--- src/rtl/rbi_mem_l2_mmio_if.sv ---
// MMIO bus between the ring bridge (master) and the MMIO device side (slave).
interface rbi_mem_l2_mmio_if;
  logic [31:0] mmioAddr;
  logic [4:0]  mmioOpm;
  logic [63:0] mmioOutData;
  logic [63:0] mmioInData;
  logic [1:0]  mmioOK;
  logic [63:0] mmioExcIn;

  modport master (
    output mmioAddr, mmioOpm, mmioOutData,
    input  mmioInData, mmioOK, mmioExcIn
  );

  modport slave (
    input  mmioAddr, mmioOpm, mmioOutData,
    output mmioInData, mmioOK, mmioExcIn
  );
endinterface

--- src/rtl/rbi_mem_l2_mmio.sv ---
// L2 ring MMIO bridge node: claims MMIO load/store requests, runs one bus cycle,
// and re-inserts the response into the first free ring slot; everything else is forwarded.
module rbi_mem_l2_mmio #(
  parameter int TIMEOUT = 4096
) (
  input  logic         clock,
  input  logic         reset,
  input  logic [47:0]  memAddrIn,
  output logic [47:0]  memAddrOut,
  input  logic [127:0] memDataIn,
  output logic [127:0] memDataOut,
  input  logic [15:0]  memOpmIn,
  output logic [15:0]  memOpmOut,
  input  logic [15:0]  memSeqIn,
  output logic [15:0]  memSeqOut,
  input  logic [7:0]   unitNodeId,
  rbi_mem_l2_mmio_if.master mmio
);

  typedef enum logic [1:0] {IDLE, ACCESS, RELEASE, RESPOND} state_t;

  localparam int CW = $clog2(TIMEOUT);
  localparam logic [CW-1:0] T_LAST = CW'(TIMEOUT - 1);

  state_t state, stateNext;

  logic [15:0]  seqReg;
  logic [15:0]  opmReg;
  logic [47:0]  addrReg;
  logic [63:0]  dataReg;
  logic         respFault;
  logic [CW-1:0] timeoutCnt;

  logic [15:0]  opmNext;
  logic [15:0]  seqNext;
  logic [47:0]  addrNext;
  logic [127:0] dataNext;

  logic isMmioOp, isMmioAddr, isMmioReq;
  logic busDone, busFault, timedOut, slotFree;

  assign isMmioOp   = (memOpmIn[7:4] == 4'h9) || (memOpmIn[7:4] == 4'hA);
  assign isMmioAddr = (memAddrIn[47:32] == 16'h0) && (memAddrIn[31:28] == 4'hF);
  assign isMmioReq  = isMmioOp && isMmioAddr;
  assign busDone    = (mmio.mmioOK == 2'b01);
  assign busFault   = (mmio.mmioOK == 2'b11);
  assign timedOut   = (timeoutCnt == T_LAST);
  assign slotFree   = (memOpmIn[7:0] == 8'h00);

  // Node id is not needed for decode; responses route back by the latched seq.
  wire unusedBits = &{1'b0, unitNodeId, opmReg[7:6], opmReg[3]};

  always_ff @(posedge clock) begin
    if (reset) state <= IDLE;
    else       state <= stateNext;
  end

  always_comb begin
    stateNext = state;
    case (state)
      IDLE:    if (isMmioReq) stateNext = ACCESS;
      ACCESS:  if (busDone || busFault || timedOut) stateNext = RELEASE;
      RELEASE: if (mmio.mmioOK == 2'b00) stateNext = RESPOND;
      RESPOND: if (slotFree) stateNext = IDLE;
      default: stateNext = IDLE;
    endcase
  end

  always_comb begin
    opmNext          = memOpmIn;
    seqNext          = memSeqIn;
    addrNext         = memAddrIn;
    dataNext         = memDataIn;
    mmio.mmioOpm     = 5'd0;
    mmio.mmioAddr    = 32'd0;
    mmio.mmioOutData = 64'd0;
    case (state)
      IDLE: begin
        if (isMmioReq) begin
          // The claimed request leaves an empty slot behind it.
          opmNext  = 16'h0;
          seqNext  = 16'h0;
          addrNext = 48'h0;
          dataNext = 128'h0;
        end
      end
      ACCESS: begin
        mmio.mmioOpm     = {opmReg[5], opmReg[4], opmReg[2:0]};
        mmio.mmioAddr    = addrReg[31:0];
        mmio.mmioOutData = dataReg;
      end
      RESPOND: begin
        if (slotFree) begin
          opmNext  = {opmReg[15:8], 3'b011, respFault, 1'b0, opmReg[2:0]};
          seqNext  = seqReg;
          addrNext = addrReg;
          dataNext = {64'h0, dataReg};
        end
      end
      default: ;
    endcase
  end

  always_ff @(posedge clock) begin
    if (reset) begin
      memOpmOut  <= 16'h0;
      memSeqOut  <= 16'h0;
      memAddrOut <= 48'h0;
      memDataOut <= 128'h0;
    end else begin
      memOpmOut  <= opmNext;
      memSeqOut  <= seqNext;
      memAddrOut <= addrNext;
      memDataOut <= dataNext;
    end
  end

  always_ff @(posedge clock) begin
    if (reset) begin
      seqReg     <= 16'h0;
      opmReg     <= 16'h0;
      addrReg    <= 48'h0;
      dataReg    <= 64'h0;
      respFault  <= 1'b0;
      timeoutCnt <= '0;
    end else begin
      case (state)
        IDLE: begin
          timeoutCnt <= '0;
          respFault  <= 1'b0;
          if (isMmioReq) begin
            seqReg  <= memSeqIn;
            opmReg  <= memOpmIn;
            addrReg <= memAddrIn;
            dataReg <= memDataIn[63:0];
          end
        end
        ACCESS: begin
          if (busFault) begin
            dataReg   <= mmio.mmioExcIn;
            respFault <= 1'b1;
          end else if (busDone) begin
            // Stores report success with zero data.
            dataReg   <= opmReg[4] ? mmio.mmioInData : 64'h0;
            respFault <= 1'b0;
          end else if (timedOut) begin
            dataReg   <= 64'h0;
            respFault <= 1'b1;
          end else begin
            timeoutCnt <= timeoutCnt + 1'b1;
          end
        end
        default: ;
      endcase
    end
  end

endmodule

--- src/flat_wrapper.sv ---
// flat-port wrapper written by rule: the top's interface ports become plain ports
module rbi_mem_l2_mmio_flat 
#(
  parameter int TIMEOUT = 4096
)
  (clock, reset, memAddrIn, memAddrOut, memDataIn, memDataOut, memOpmIn, memOpmOut, memSeqIn, memSeqOut, unitNodeId, mmio_mmioAddr, mmio_mmioOpm, mmio_mmioOutData, mmio_mmioInData, mmio_mmioOK, mmio_mmioExcIn);
  rbi_mem_l2_mmio_if mmio_i ();
  input  logic clock;
  input  logic reset;
  input  logic [47:0] memAddrIn;
  output logic [47:0] memAddrOut;
  input  logic [127:0] memDataIn;
  output logic [127:0] memDataOut;
  input  logic [15:0] memOpmIn;
  output logic [15:0] memOpmOut;
  input  logic [15:0] memSeqIn;
  output logic [15:0] memSeqOut;
  input  logic [7:0] unitNodeId;
  output wire logic [$bits(mmio_i.mmioAddr)-1:0] mmio_mmioAddr;
  output wire logic [$bits(mmio_i.mmioOpm)-1:0] mmio_mmioOpm;
  output wire logic [$bits(mmio_i.mmioOutData)-1:0] mmio_mmioOutData;
  input wire logic [$bits(mmio_i.mmioInData)-1:0] mmio_mmioInData;
  input wire logic [$bits(mmio_i.mmioOK)-1:0] mmio_mmioOK;
  input wire logic [$bits(mmio_i.mmioExcIn)-1:0] mmio_mmioExcIn;
  assign mmio_mmioAddr = mmio_i.mmioAddr;
  assign mmio_mmioOpm = mmio_i.mmioOpm;
  assign mmio_mmioOutData = mmio_i.mmioOutData;
  assign mmio_i.mmioInData = mmio_mmioInData;
  assign mmio_i.mmioOK = mmio_mmioOK;
  assign mmio_i.mmioExcIn = mmio_mmioExcIn;
  rbi_mem_l2_mmio #(.TIMEOUT(TIMEOUT)) u_core (.clock(clock), .reset(reset), .memAddrIn(memAddrIn), .memAddrOut(memAddrOut), .memDataIn(memDataIn), .memDataOut(memDataOut), .memOpmIn(memOpmIn), .memOpmOut(memOpmOut), .memSeqIn(memSeqIn), .memSeqOut(memSeqOut), .unitNodeId(unitNodeId), .mmio(mmio_i));
endmodule
--- config.mk ---
export PLATFORM = asap7
export DESIGN_NAME = rbi_mem_l2_mmio_flat
export DESIGN_NICKNAME = d
export VERILOG_FILES = /design/src/rtl/rbi_mem_l2_mmio_if.sv /design/src/rtl/rbi_mem_l2_mmio.sv /design/src/flat_wrapper.sv
export SDC_FILE = /design/constraint.sdc
export NUM_CORES = 1
export LEC_CHECK = 0
export BUFFER_PORTS_ARGS = -buffer_cell BUFx2_ASAP7_75t_R
export CORE_ASPECT_RATIO = 1.5
export CORE_UTILIZATION = 50
export CORNER = BC
export DETAILED_ROUTE_END_ITERATION = 16
export PLACE_DENSITY = 0.87
export SLEW_MARGIN = 15
export SYNTH_ARGS = -nofsm -noshare
export SYNTH_HDL_FRONTEND = slang
export SYNTH_SLANG_ARGS = --single-unit
--- constraint.sdc ---
# times in ps, capacitances in fF
create_clock -name clock -period 475 [get_ports clock]
set_clock_uncertainty 15 [all_clocks]
set_input_delay 95 -clock clock [delete_from_list [all_inputs] [get_ports clock]]
set_output_delay 95 -clock clock [all_outputs]
set_load 1 [all_outputs]
==> out/metrics.csv, run 1 <==
stage;metric;value;unit
timing;slew margin rel.;15.37;%
placement;HPWL after detailed placement;4857;um
grt;first-pass GRT wire length;9305;um
synthesis;top_reg_cell synth;DFFHQNx1;
drt;Top Layer Used;M6;
drt;DRT antenna net count;0;
final_layout;Ant. Diodes;0;
grt;largest net degree at the start of global routing;86;
floorplan;# IOs;657;
synthesis;Seq cells post-synth;364;
floorplan;Die Ht;28.58;um
drt;routed len/inst;2.487;um
timing;hold slack;21.86;ps
floorplan;Initial Util;50.39;%
synthesis;Synth Area per Inst;0.1318;um^2
timing;count of final max-slew check failures;0;
placement;routability cong.;0.6072;
synthesis;synthesized area;235.5;um^2
synthesis;Cells after Synth;1787;
grt;vias in the first global route;16790;
synthesis;synth warn;1;
run_status;status;completed;
drt;first-iteration detailed-routing DRC count;553;
synthesis;synth top area cells;DFFHQNx1 (45%), NOR2x1 (12%), OA21x2 (8.2%);
drt;M3 wire len;2881;um
grt;GRT overflow;0;
timing;Final Hold Viols;0;
drt;wl on M2;1996;um
clocking;postcts setup bufs;0;
clocking;Hold Buf Count CTS;0;
setup_path;Data arrival, critical path;318;ps
drt;Routed WL;6328;um
synthesis;Post-Syn Nets;2135;
pwr;peak supply drop;0.003049;V
clocking;CTS root buf;BUFx8;
timing;RSZ-0062 raised after global routing;no;
synthesis;Synth top area share;45.08;%
synthesis;most numerous cell in the Yosys netlist;DFFHQNx1;
timing;Tmin final;428.5;ps
clocking;Clock Latency Late Sink;66;ps
placement;number of port buffers;648;
drt;via/cell ratio;7.063;
placement;pre-CTS WS;92.12;ps
floorplan;Core ar.;467.2;um^2
timing;Tightest Pin Transition;270.8;ps
flow_run;maxcap violations;0;
timing;Achievable Freq;2.334;GHz
final_layout;fillers;2148;
clocking;CTS clock-pin slew for the worst setup and hold paths;18;ps
synthesis;asr flop ratio synth;0;%
clocking;clock sinks;364;
setup_path;CP max FO;35;
floorplan;Rows;98;
final_layout;final instance area;284.4;um^2
final_layout;fraction of layout cells with a size suffix above 1;47.91;%
pwr;power per cell area;7648;nW/um^2
setup_path;crit path kind;flip-flop to output pin;
floorplan;die area;563.5;um^2
grt;overall routing resource usage;12.90;%
floorplan;Die W;19.72;um
worst_hold_path;Worst Hold Class;flip-flop to flip-flop;
final_layout;Nets;2687;
clocking;Num CTS Buffers;17;
synthesis;cell taking the most area after synthesis;DFFHQNx1;
timing;post-route setup slack;46.51;ps
placement;Post-DP Area;277.9;um^2
pwr;Static Leakage;175.5;nW
drt;DRC;0;
timing;Tcrit/Tclk final;90.21;%
clocking;cts repair resizes;0;
setup_path;CP Capture Type;output pin;
drt;DRT Pass-1 Iters;4;
drt;via count;17970;
timing;TNS Setup;0;ps
clocking;CTS tree;built;
timing;final setup violation count;0;
setup_path;crit path launch type;flip-flop;
clocking;H-tree lvl count;1;
setup_path;Req. time, crit path;365;ps
synthesis;unique cell type count in the Yosys netlist;31;
final_layout;area delta synth->final;20.81;%
drt;M4 wire length;1106;um
synthesis;top post-synthesis cells by count;DFFHQNx1 (364), NOR2x1 (321), INVx1 (224), OA21x2 (189), AND3x1 (135);
clocking;Max Buffers Root-to-Sink;3;
synthesis;Seq/Total Area, Yosys;45.08;%
==> layout make-up <==
class / count / area, um^2 / area share [%]
Inverter: 225 / 9.885 / 3.475
Timing Repair Buffer: 683 / 50.88 / 17.89
Tap cell: 196 / 5.715 / 2.009
Clock inverter: 4 / 0.3353 / 0.1179
Clock buffer: 24 / 6.211 / 2.184
Multi-Input combinational cell: 1048 / 105.3 / 37.01
Sequential cell: 364 / 106.1 / 37.32
==> worst max-delay path, cell delays in order (launching register included) <==
cell,delay (ps)
DFFHQNx1,53
INVx1,29
NAND2x2,66
BUFx3,45
NOR2x1,12
BUFx2,17
==> through the flow <==
stage	util [%]	cells	power, mW
after floorplan	-	1787	1.333
after global placement	59.48	2516	1.450
after detailed placement	59.48	2516	1.453
after CTS	60.88	2544	2.181
after global routing	60.88	2544	2.216
final	60.88	2544	2.175
==> power breakdown <==
group          leakage (nW)  switching, mW  total [mW]  internal [mW]
logic                   110         0.0943       0.231          0.137
clock network          6.35          0.389       0.760          0.371
registers              58.9         0.0107        1.18           1.17
total                   175          0.494        2.18           1.68
==> flip-flops by register name (all words and copies together) (netlist names) <==
register	flops
u_core.addrReg	48
u_core.memSeqOut	16
u_core.seqReg	16
u_core.respFault	1
u_core.timeoutCnt	12
u_core.memOpmOut	16
u_core.memDataOut	128
u_core.memAddrOut	48
u_core.state	2
u_core.dataReg	64
u_core.opmReg	13
==> cells in the final DEF (no fill, tap or decap) <==
cell type and n:
NAND2x2 2, OR2x2 1, OAI21x1 5, AND2x2 56
AO21x1 20, BUFx2 650, INVx2 1, XOR2x2 3
OR3x1 7, NOR3x1 2, DFFHQNx1 364, INVx6 1
INVx3 4, OA31x2 1, BUFx3 25, BUFx6f 10
BUFx16f 14, AND3x2 1, BUFx12 4, NOR2x1 321
INVx1 223, OA211x2 122, AND3x1 134, BUFx8 3
OR4x1 12, AO221x1 64, AOI21x1 8, AND2x4 32
OA21x2 189, NAND3x2 1, XNOR2x2 1, AO32x2 1
OR4x2 1, NAND2x1 61, BUFx4f 1, OR2x6 1
OR5x1 2
==> worst paths after layout <==
check	endpoint	from	slack, ps	cells after the start
worst max-delay path	mmio_mmioOutData[59]	u_core.state[0]$_SDFFE_PP0P_	47	5
worst max register to register	u_core.memDataOut[32]$_SDFF_PP0_	u_core.state[0]$_SDFFE_PP0P_	101	6
worst min register to register	u_core.timeoutCnt[11]$_SDFFE_PP0P_	u_core.timeoutCnt[11]$_SDFFE_PP0P_	22	1
worst min-delay path	u_core.timeoutCnt[11]$_SDFFE_PP0P_	u_core.timeoutCnt[11]$_SDFFE_PP0P_	22	1
==> routing by layer <==
metal,vias up,global-route usage (%)
M1,6936,-
M2,9268,26.43
M3,1469,25.17
M4,293,7.609
M5,2,4.397
M6,0,0
M7,-,0
==> cells by family (layout without fill, tap and decap cells) <==
kind of cell    after synthesis  after routing  share of synthesized area [%]
compound gates              410            410                          19.73
flops                       364            364                          45.08
buf+inv                     375            936                          10.29
simple gates                634            634                          24.63
xor+xnor                      4              4                         0.2725
No activity file was read; power rests on OpenSTA's default activity.
==> run 2: changes to the inputs <==
Settings changed: RECOVER_POWER set to 25.
==> out/metrics.csv, run 2 (synthesis results as in run 1) <==
stage;metric;value;unit
pwr;Sw Share;22.70;%
timing;RSZ-0062 raised after global routing;no;
drt;DRT antenna net count;0;
final_layout;multi-input logic area;105.0;um^2
placement;HPWL after detailed placement;4857;um
drt;Routed WL;6317;um
final_layout;most frequent cells in the layout;BUFx2 (652), DFFHQNx1 (364), NOR2x1 (321), INVx1 (223), OA21x2 (189);
worst_hold_path;HP Start;u_core.timeoutCnt[11]$_SDFFE_PP0P_;
final_layout;Ant. Diodes;0;
final_layout;most common cell after layout, fill and taps aside;BUFx2;
floorplan;Die W;19.72;um
placement;number of port buffers;648;
pwr;Psw;0.4938;mW
setup_path;Data arrival, critical path;318;ps
pwr;Int Pwr;1.681;mW
clocking;clock sinks;364;
clocking;Clock Latency Late Sink;67;ps
pwr;power per cell area;7655;nW/um^2
grt;overall routing resource usage;12.90;%
setup_path;reg2reg start;u_core.state[0]$_SDFFE_PP0P_;
drt;via/cell ratio;7.097;
final_layout;area delta synth->final;20.67;%
placement;placed cell count;2516;
clocking;CTS tree;built;
timing;slew margin rel.;2.834;%
clocking;CTS clock-pin slew for the worst setup and hold paths;18;ps
worst_hold_path;Hold Path End;u_core.timeoutCnt[11]$_SDFFE_PP0P_;
pwr;peak supply drop;0.003055;V
clocking;postcts setup bufs;0;
grt;first-pass GRT wire length;9305;um
drt;DRT Pass-1 Iters;4;
floorplan;Initial Util;50.39;%
timing;count of final max-slew check failures;0;
pwr;combinational power share;10.6;%
timing;Achievable Freq;2.337;GHz
grt;largest net degree at the start of global routing;86;
clocking;Hold Buf Count CTS;0;
final_layout;Regs by FF count;u_core.memDataOut: 128 flops, u_core.dataReg: 64 flops;
final_layout;Largest register FFs;128;
clocking;CTS root buf;BUFx8;
grt;vias in the first global route;16790;
worst_hold_path;Hold Path Cell Cnt;1;
pwr;Sequential Power Share;54.4;%
timing;Tightest Pin Transition;310.9;ps
setup_path;reg2reg setup slack;57;ps
setup_path;Critical R2R Capture;u_core.memDataOut[32]$_SDFF_PP0_;
grt;GRT overflow;0;
clocking;cts repair resizes;0;
final_layout;area occupied by registers;106.1;um^2
run_status;status;completed;
clocking;Max Buffers Root-to-Sink;3;
timing;final setup violation count;0;
flow_run;maxcap violations;0;
clocking;Num CTS Buffers;17;
setup_path;CP Capture Type;output pin;
worst_hold_path;Worst Hold Class;flip-flop to flip-flop;
clocking;H-tree lvl count;1;
setup_path;crit path kind;flip-flop to output pin;
timing;Tmin final;427.9;ps
drt;first-iteration detailed-routing DRC count;527;
final_layout;fraction of layout cells with a size suffix above 1;47.79;%
timing;TNS Setup;0;ps
floorplan;Core ar.;467.2;um^2
drt;via count;18060;
final_layout;most flop-heavy register;u_core.memDataOut;
drt;DRC;0;
timing;Final Hold Viols;0;
setup_path;CP max FO;35;
final_layout;fillers;2152;
drt;routed len/inst;2.483;um
floorplan;Rows;98;
pwr;Clk pwr share;34.9;%
final_layout;Nets;2687;
floorplan;die area;563.5;um^2
setup_path;reg2reg path depth;6;
floorplan;Die Ht;28.58;um
pwr;Static Leakage;175.0;nW
floorplan;# IOs;657;
setup_path;Req. time, crit path;365;ps
setup_path;crit path launch type;flip-flop;
final_layout;Finished Layout Cells;2544;
timing;Tcrit/Tclk final;90.09;%
placement;routability cong.;0.6072;
## run 2: worst max path at each step
stage	from	to	slack, ps	cells after the start
2_1_floorplan	memAddrIn[38]	u_core.dataReg[57]$_SDFFE_PP0P_	189	8
3_3_place_gp	memOpmIn[4]	u_core.memDataOut[17]$_SDFF_PP0_	93	7
3_5_place_dp	memOpmIn[4]	u_core.memDataOut[32]$_SDFF_PP0_	92	7
4_1_cts	u_core.state[0]$_SDFFE_PP0P_	mmio_mmioOutData[59]	53	5
5_1_grt	u_core.state[0]$_SDFFE_PP0P_	mmio_mmioOutData[53]	37	5
6_report	u_core.state[0]$_SDFFE_PP0P_	mmio_mmioOutData[59]	47	5
## run 2: power groups by stage
stage | combinational (mW) | sequential, mW | clock, mW
finish | 0.231 | 1.18 | 0.760
global route | 0.241 | 1.18 | 0.791
CTS | 0.231 | 1.19 | 0.763
detailed placement | 0.230 | 1.22 | 0
global placement | 0.228 | 1.22 | 0
floorplan | 0.112 | 1.22 | 0
## run 2: critical path, cell delays in order, from the launching register on
cell and delay (ps):
DFFHQNx1 53, INVx1 29, NAND2x2 66, BUFx3 45, NOR2x1 12, BUFx2 17
## run 2: layer usage
| metal | routed length (um) | up-vias | track usage (%) | share of wire (%) |
|---|---|---|---|---|
| M2 | 1997 | 9369 | 26.43 | 32 |
| M7 | 0 | - | 0 | 0 |
| M5 | 342 | 0 | 4.397 | 5.4 |
| M6 | 0 | 0 | 0 | 0 |
| M4 | 1105 | 293 | 7.609 | 17 |
| M1 | - | 6937 | - | - |
| M3 | 2872 | 1457 | 25.17 | 45 |
## run 2: final cells by class
class,instances,share of cell area [%]
Multi-Input combinational cell,1048,36.95
Tap cell,196,2.012
Inverter,225,3.479
Clock inverter,4,0.1180
Timing Repair Buffer,683,17.90
Clock buffer,24,2.186
Sequential cell,364,37.36
## run 2: per-stage QoR
| stage | area (um^2) | power (mW) | hold slack, ps | util, % | setup slack (ps) |
|---|---|---|---|---|---|
| floorplan | 235.5 | 1.333 | 20.00 | - | 188.7 |
| global placement | 277.9 | 1.450 | 21.04 | 59.48 | 92.64 |
| detailed placement | 277.9 | 1.453 | 22.55 | 59.48 | 92.12 |
| CTS | 284.4 | 2.181 | 20.78 | 60.88 | 53.21 |
| global route | 284.1 | 2.216 | 16.96 | 60.81 | 37.30 |
| finish | 284.1 | 2.175 | 22.02 | 60.81 | 47.06 |
==> run 3: changes to the inputs <==
Settings changed: BUFFER_PORTS_ARGS -buffer_cell BUFx2_ASAP7_75t_R to unset, CORE_UTILIZATION 50 to 45, DONT_BUFFER_PORTS set to 1, PLACE_DENSITY 0.87 to 0.69.
Clock period 475 ps to 410 ps, I/O delays scaled along.
==> out/metrics.csv, run 3 (synthesis results as in run 1) <==
stage;metric;value;unit
run_status;status;completed;
setup_path;crit path kind;flip-flop to output pin;
clocking;postcts setup bufs;0;
timing;hold slack;3.396;ps
drt;DRT Pass-1 Iters;6;
grt;first-pass GRT wire length;8599;um
timing;Tmin final;374.3;ps
grt;GRT overflow;0;
final_layout;Largest register FFs;128;
final_layout;fraction of layout cells with a size suffix above 1;31.41;%
floorplan;Core ar.;518.1;um^2
clocking;CTS root buf;BUFx8;
clocking;Hold Buf Count CTS;72;
final_layout;Finished Layout Cells;1992;
clocking;cts repair resizes;0;
pwr;peak supply drop;0.004856;V
timing;Tcrit/Tclk final;91.30;%
floorplan;Initial Util;45.45;%
timing;Final Hold Viols;0;
final_layout;most frequent cells in the layout;DFFHQNx1 (364), NOR2x1 (321), INVx1 (223), OA21x2 (189), AND3x1 (134);
flow_run;maxcap violations;0;
setup_path;Req. time, crit path;313;ps
final_layout;Regs by FF count;u_core.memDataOut: 128 flops, u_core.dataReg: 64 flops;
clocking;Max Buffers Root-to-Sink;3;
floorplan;die area;620.6;um^2
clocking;Clock Latency Late Sink;71;ps
clocking;Num CTS Buffers;18;
placement;HPWL after detailed placement;4487;um
pwr;total power;2.536;mW
final_layout;area delta synth->final;4.291;%
drt;DRC;0;
floorplan;Die W;20.68;um
setup_path;Data arrival, critical path;277;ps
drt;via count;15570;
timing;RSZ-0062 raised after global routing;no;
clocking;H-tree lvl count;1;
drt;first-iteration detailed-routing DRC count;462;
floorplan;Rows;103;
drt;DRT antenna net count;0;
clocking;CTS clock-pin slew for the worst setup and hold paths;22;ps
final_layout;Nets;2123;
final_layout;most flop-heavy register;u_core.memDataOut;
drt;Routed WL;5998;um
placement;number of port buffers;0;
worst_hold_path;Worst Hold Class;input pin to flip-flop;
setup_path;CP max FO;30;
timing;TNS Setup;0;ps
timing;final setup violation count;0;
floorplan;Die Ht;30.01;um
final_layout;Core Util, Final;47.40;%
final_layout;most common cell after layout, fill and taps aside;DFFHQNx1;
timing;Achievable Freq;2.671;GHz
final_layout;Ant. Diodes;0;
pwr;Static Leakage;150.1;nW
grt;vias in the first global route;14210;
placement;routability cong.;0.5917;
clocking;CTS tree;built;
timing;slew margin rel.;20.82;%
floorplan;# IOs;657;
drt;routed len/inst;3.011;um
timing;count of final max-slew check failures;0;
grt;overall routing resource usage;10.98;%
setup_path;crit path launch type;flip-flop;
setup_path;CP Capture Type;output pin;
grt;largest net degree at the start of global routing;108;
clocking;clock sinks;364;
pwr;power per cell area;10330;nW/um^2
drt;via/cell ratio;7.815;
placement;placed cell count;1880;
timing;Tightest Pin Transition;253.4;ps
-- run 3: metal layers --
| metal | track usage (%) | up-vias | routed length (um) |
|---|---|---|---|
| M2 | 21.97 | 8049 | 1952 |
| M7 | 0 | - | 0 |
| M6 | 0 | 0 | 0 |
| M3 | 20.81 | 1418 | 2617 |
| M1 | - | 5811 | - |
| M5 | 4.011 | 2 | 379 |
| M4 | 7.473 | 287 | 1047 |
-- run 3: final timing paths --
path              cells after the start  slack [ps]                                 end                                from
hold reg to reg                       1          23  u_core.timeoutCnt[11]$_SDFFE_PP0P_  u_core.timeoutCnt[11]$_SDFFE_PP0P_
hold / removal                        1           3      u_core.opmReg[10]$_SDFFE_PP0P_                        memOpmIn[10]
setup reg to reg                      6          76    u_core.memDataOut[66]$_SDFF_PP0_        u_core.state[0]$_SDFFE_PP0P_
setup / recovery                      4          36                mmio_mmioOutData[23]        u_core.state[0]$_SDFFE_PP0P_
-- run 3: power by group --
part	internal, mW	switching, mW	total, mW
Combinational	0.0852	0.0754	0.161
Sequential	1.36	0.0132	1.37
Clock	0.527	0.476	1.00
-- run 3: area by class of cell --
class,count,area (um^2)
well taps,206,6.007
inverters,225,9.885
repair buffers,118,10.05
clock buffers,26,7.465
fillers,2277,272.5
multi-input cells,1048,105.0
clock inverters,5,0.9769
flip-flops and latches,364,106.1
-- run 3: stage by stage --
step	instance area [um^2]	worst slack, ps
after CTS	245.2	32.49
after global placement	231.5	85.08
after floorplan	235.5	136.7
after global routing	245.6	21.64
after detailed placement	231.5	82.93
final	245.6	35.66
-- run 3: worst max-delay path, stage by stage (launching register included) --
cell and delay, ps:
DFFHQNx1 51, INVx1 29, NAND2x2 50, BUFx3 42, NOR2x1 18
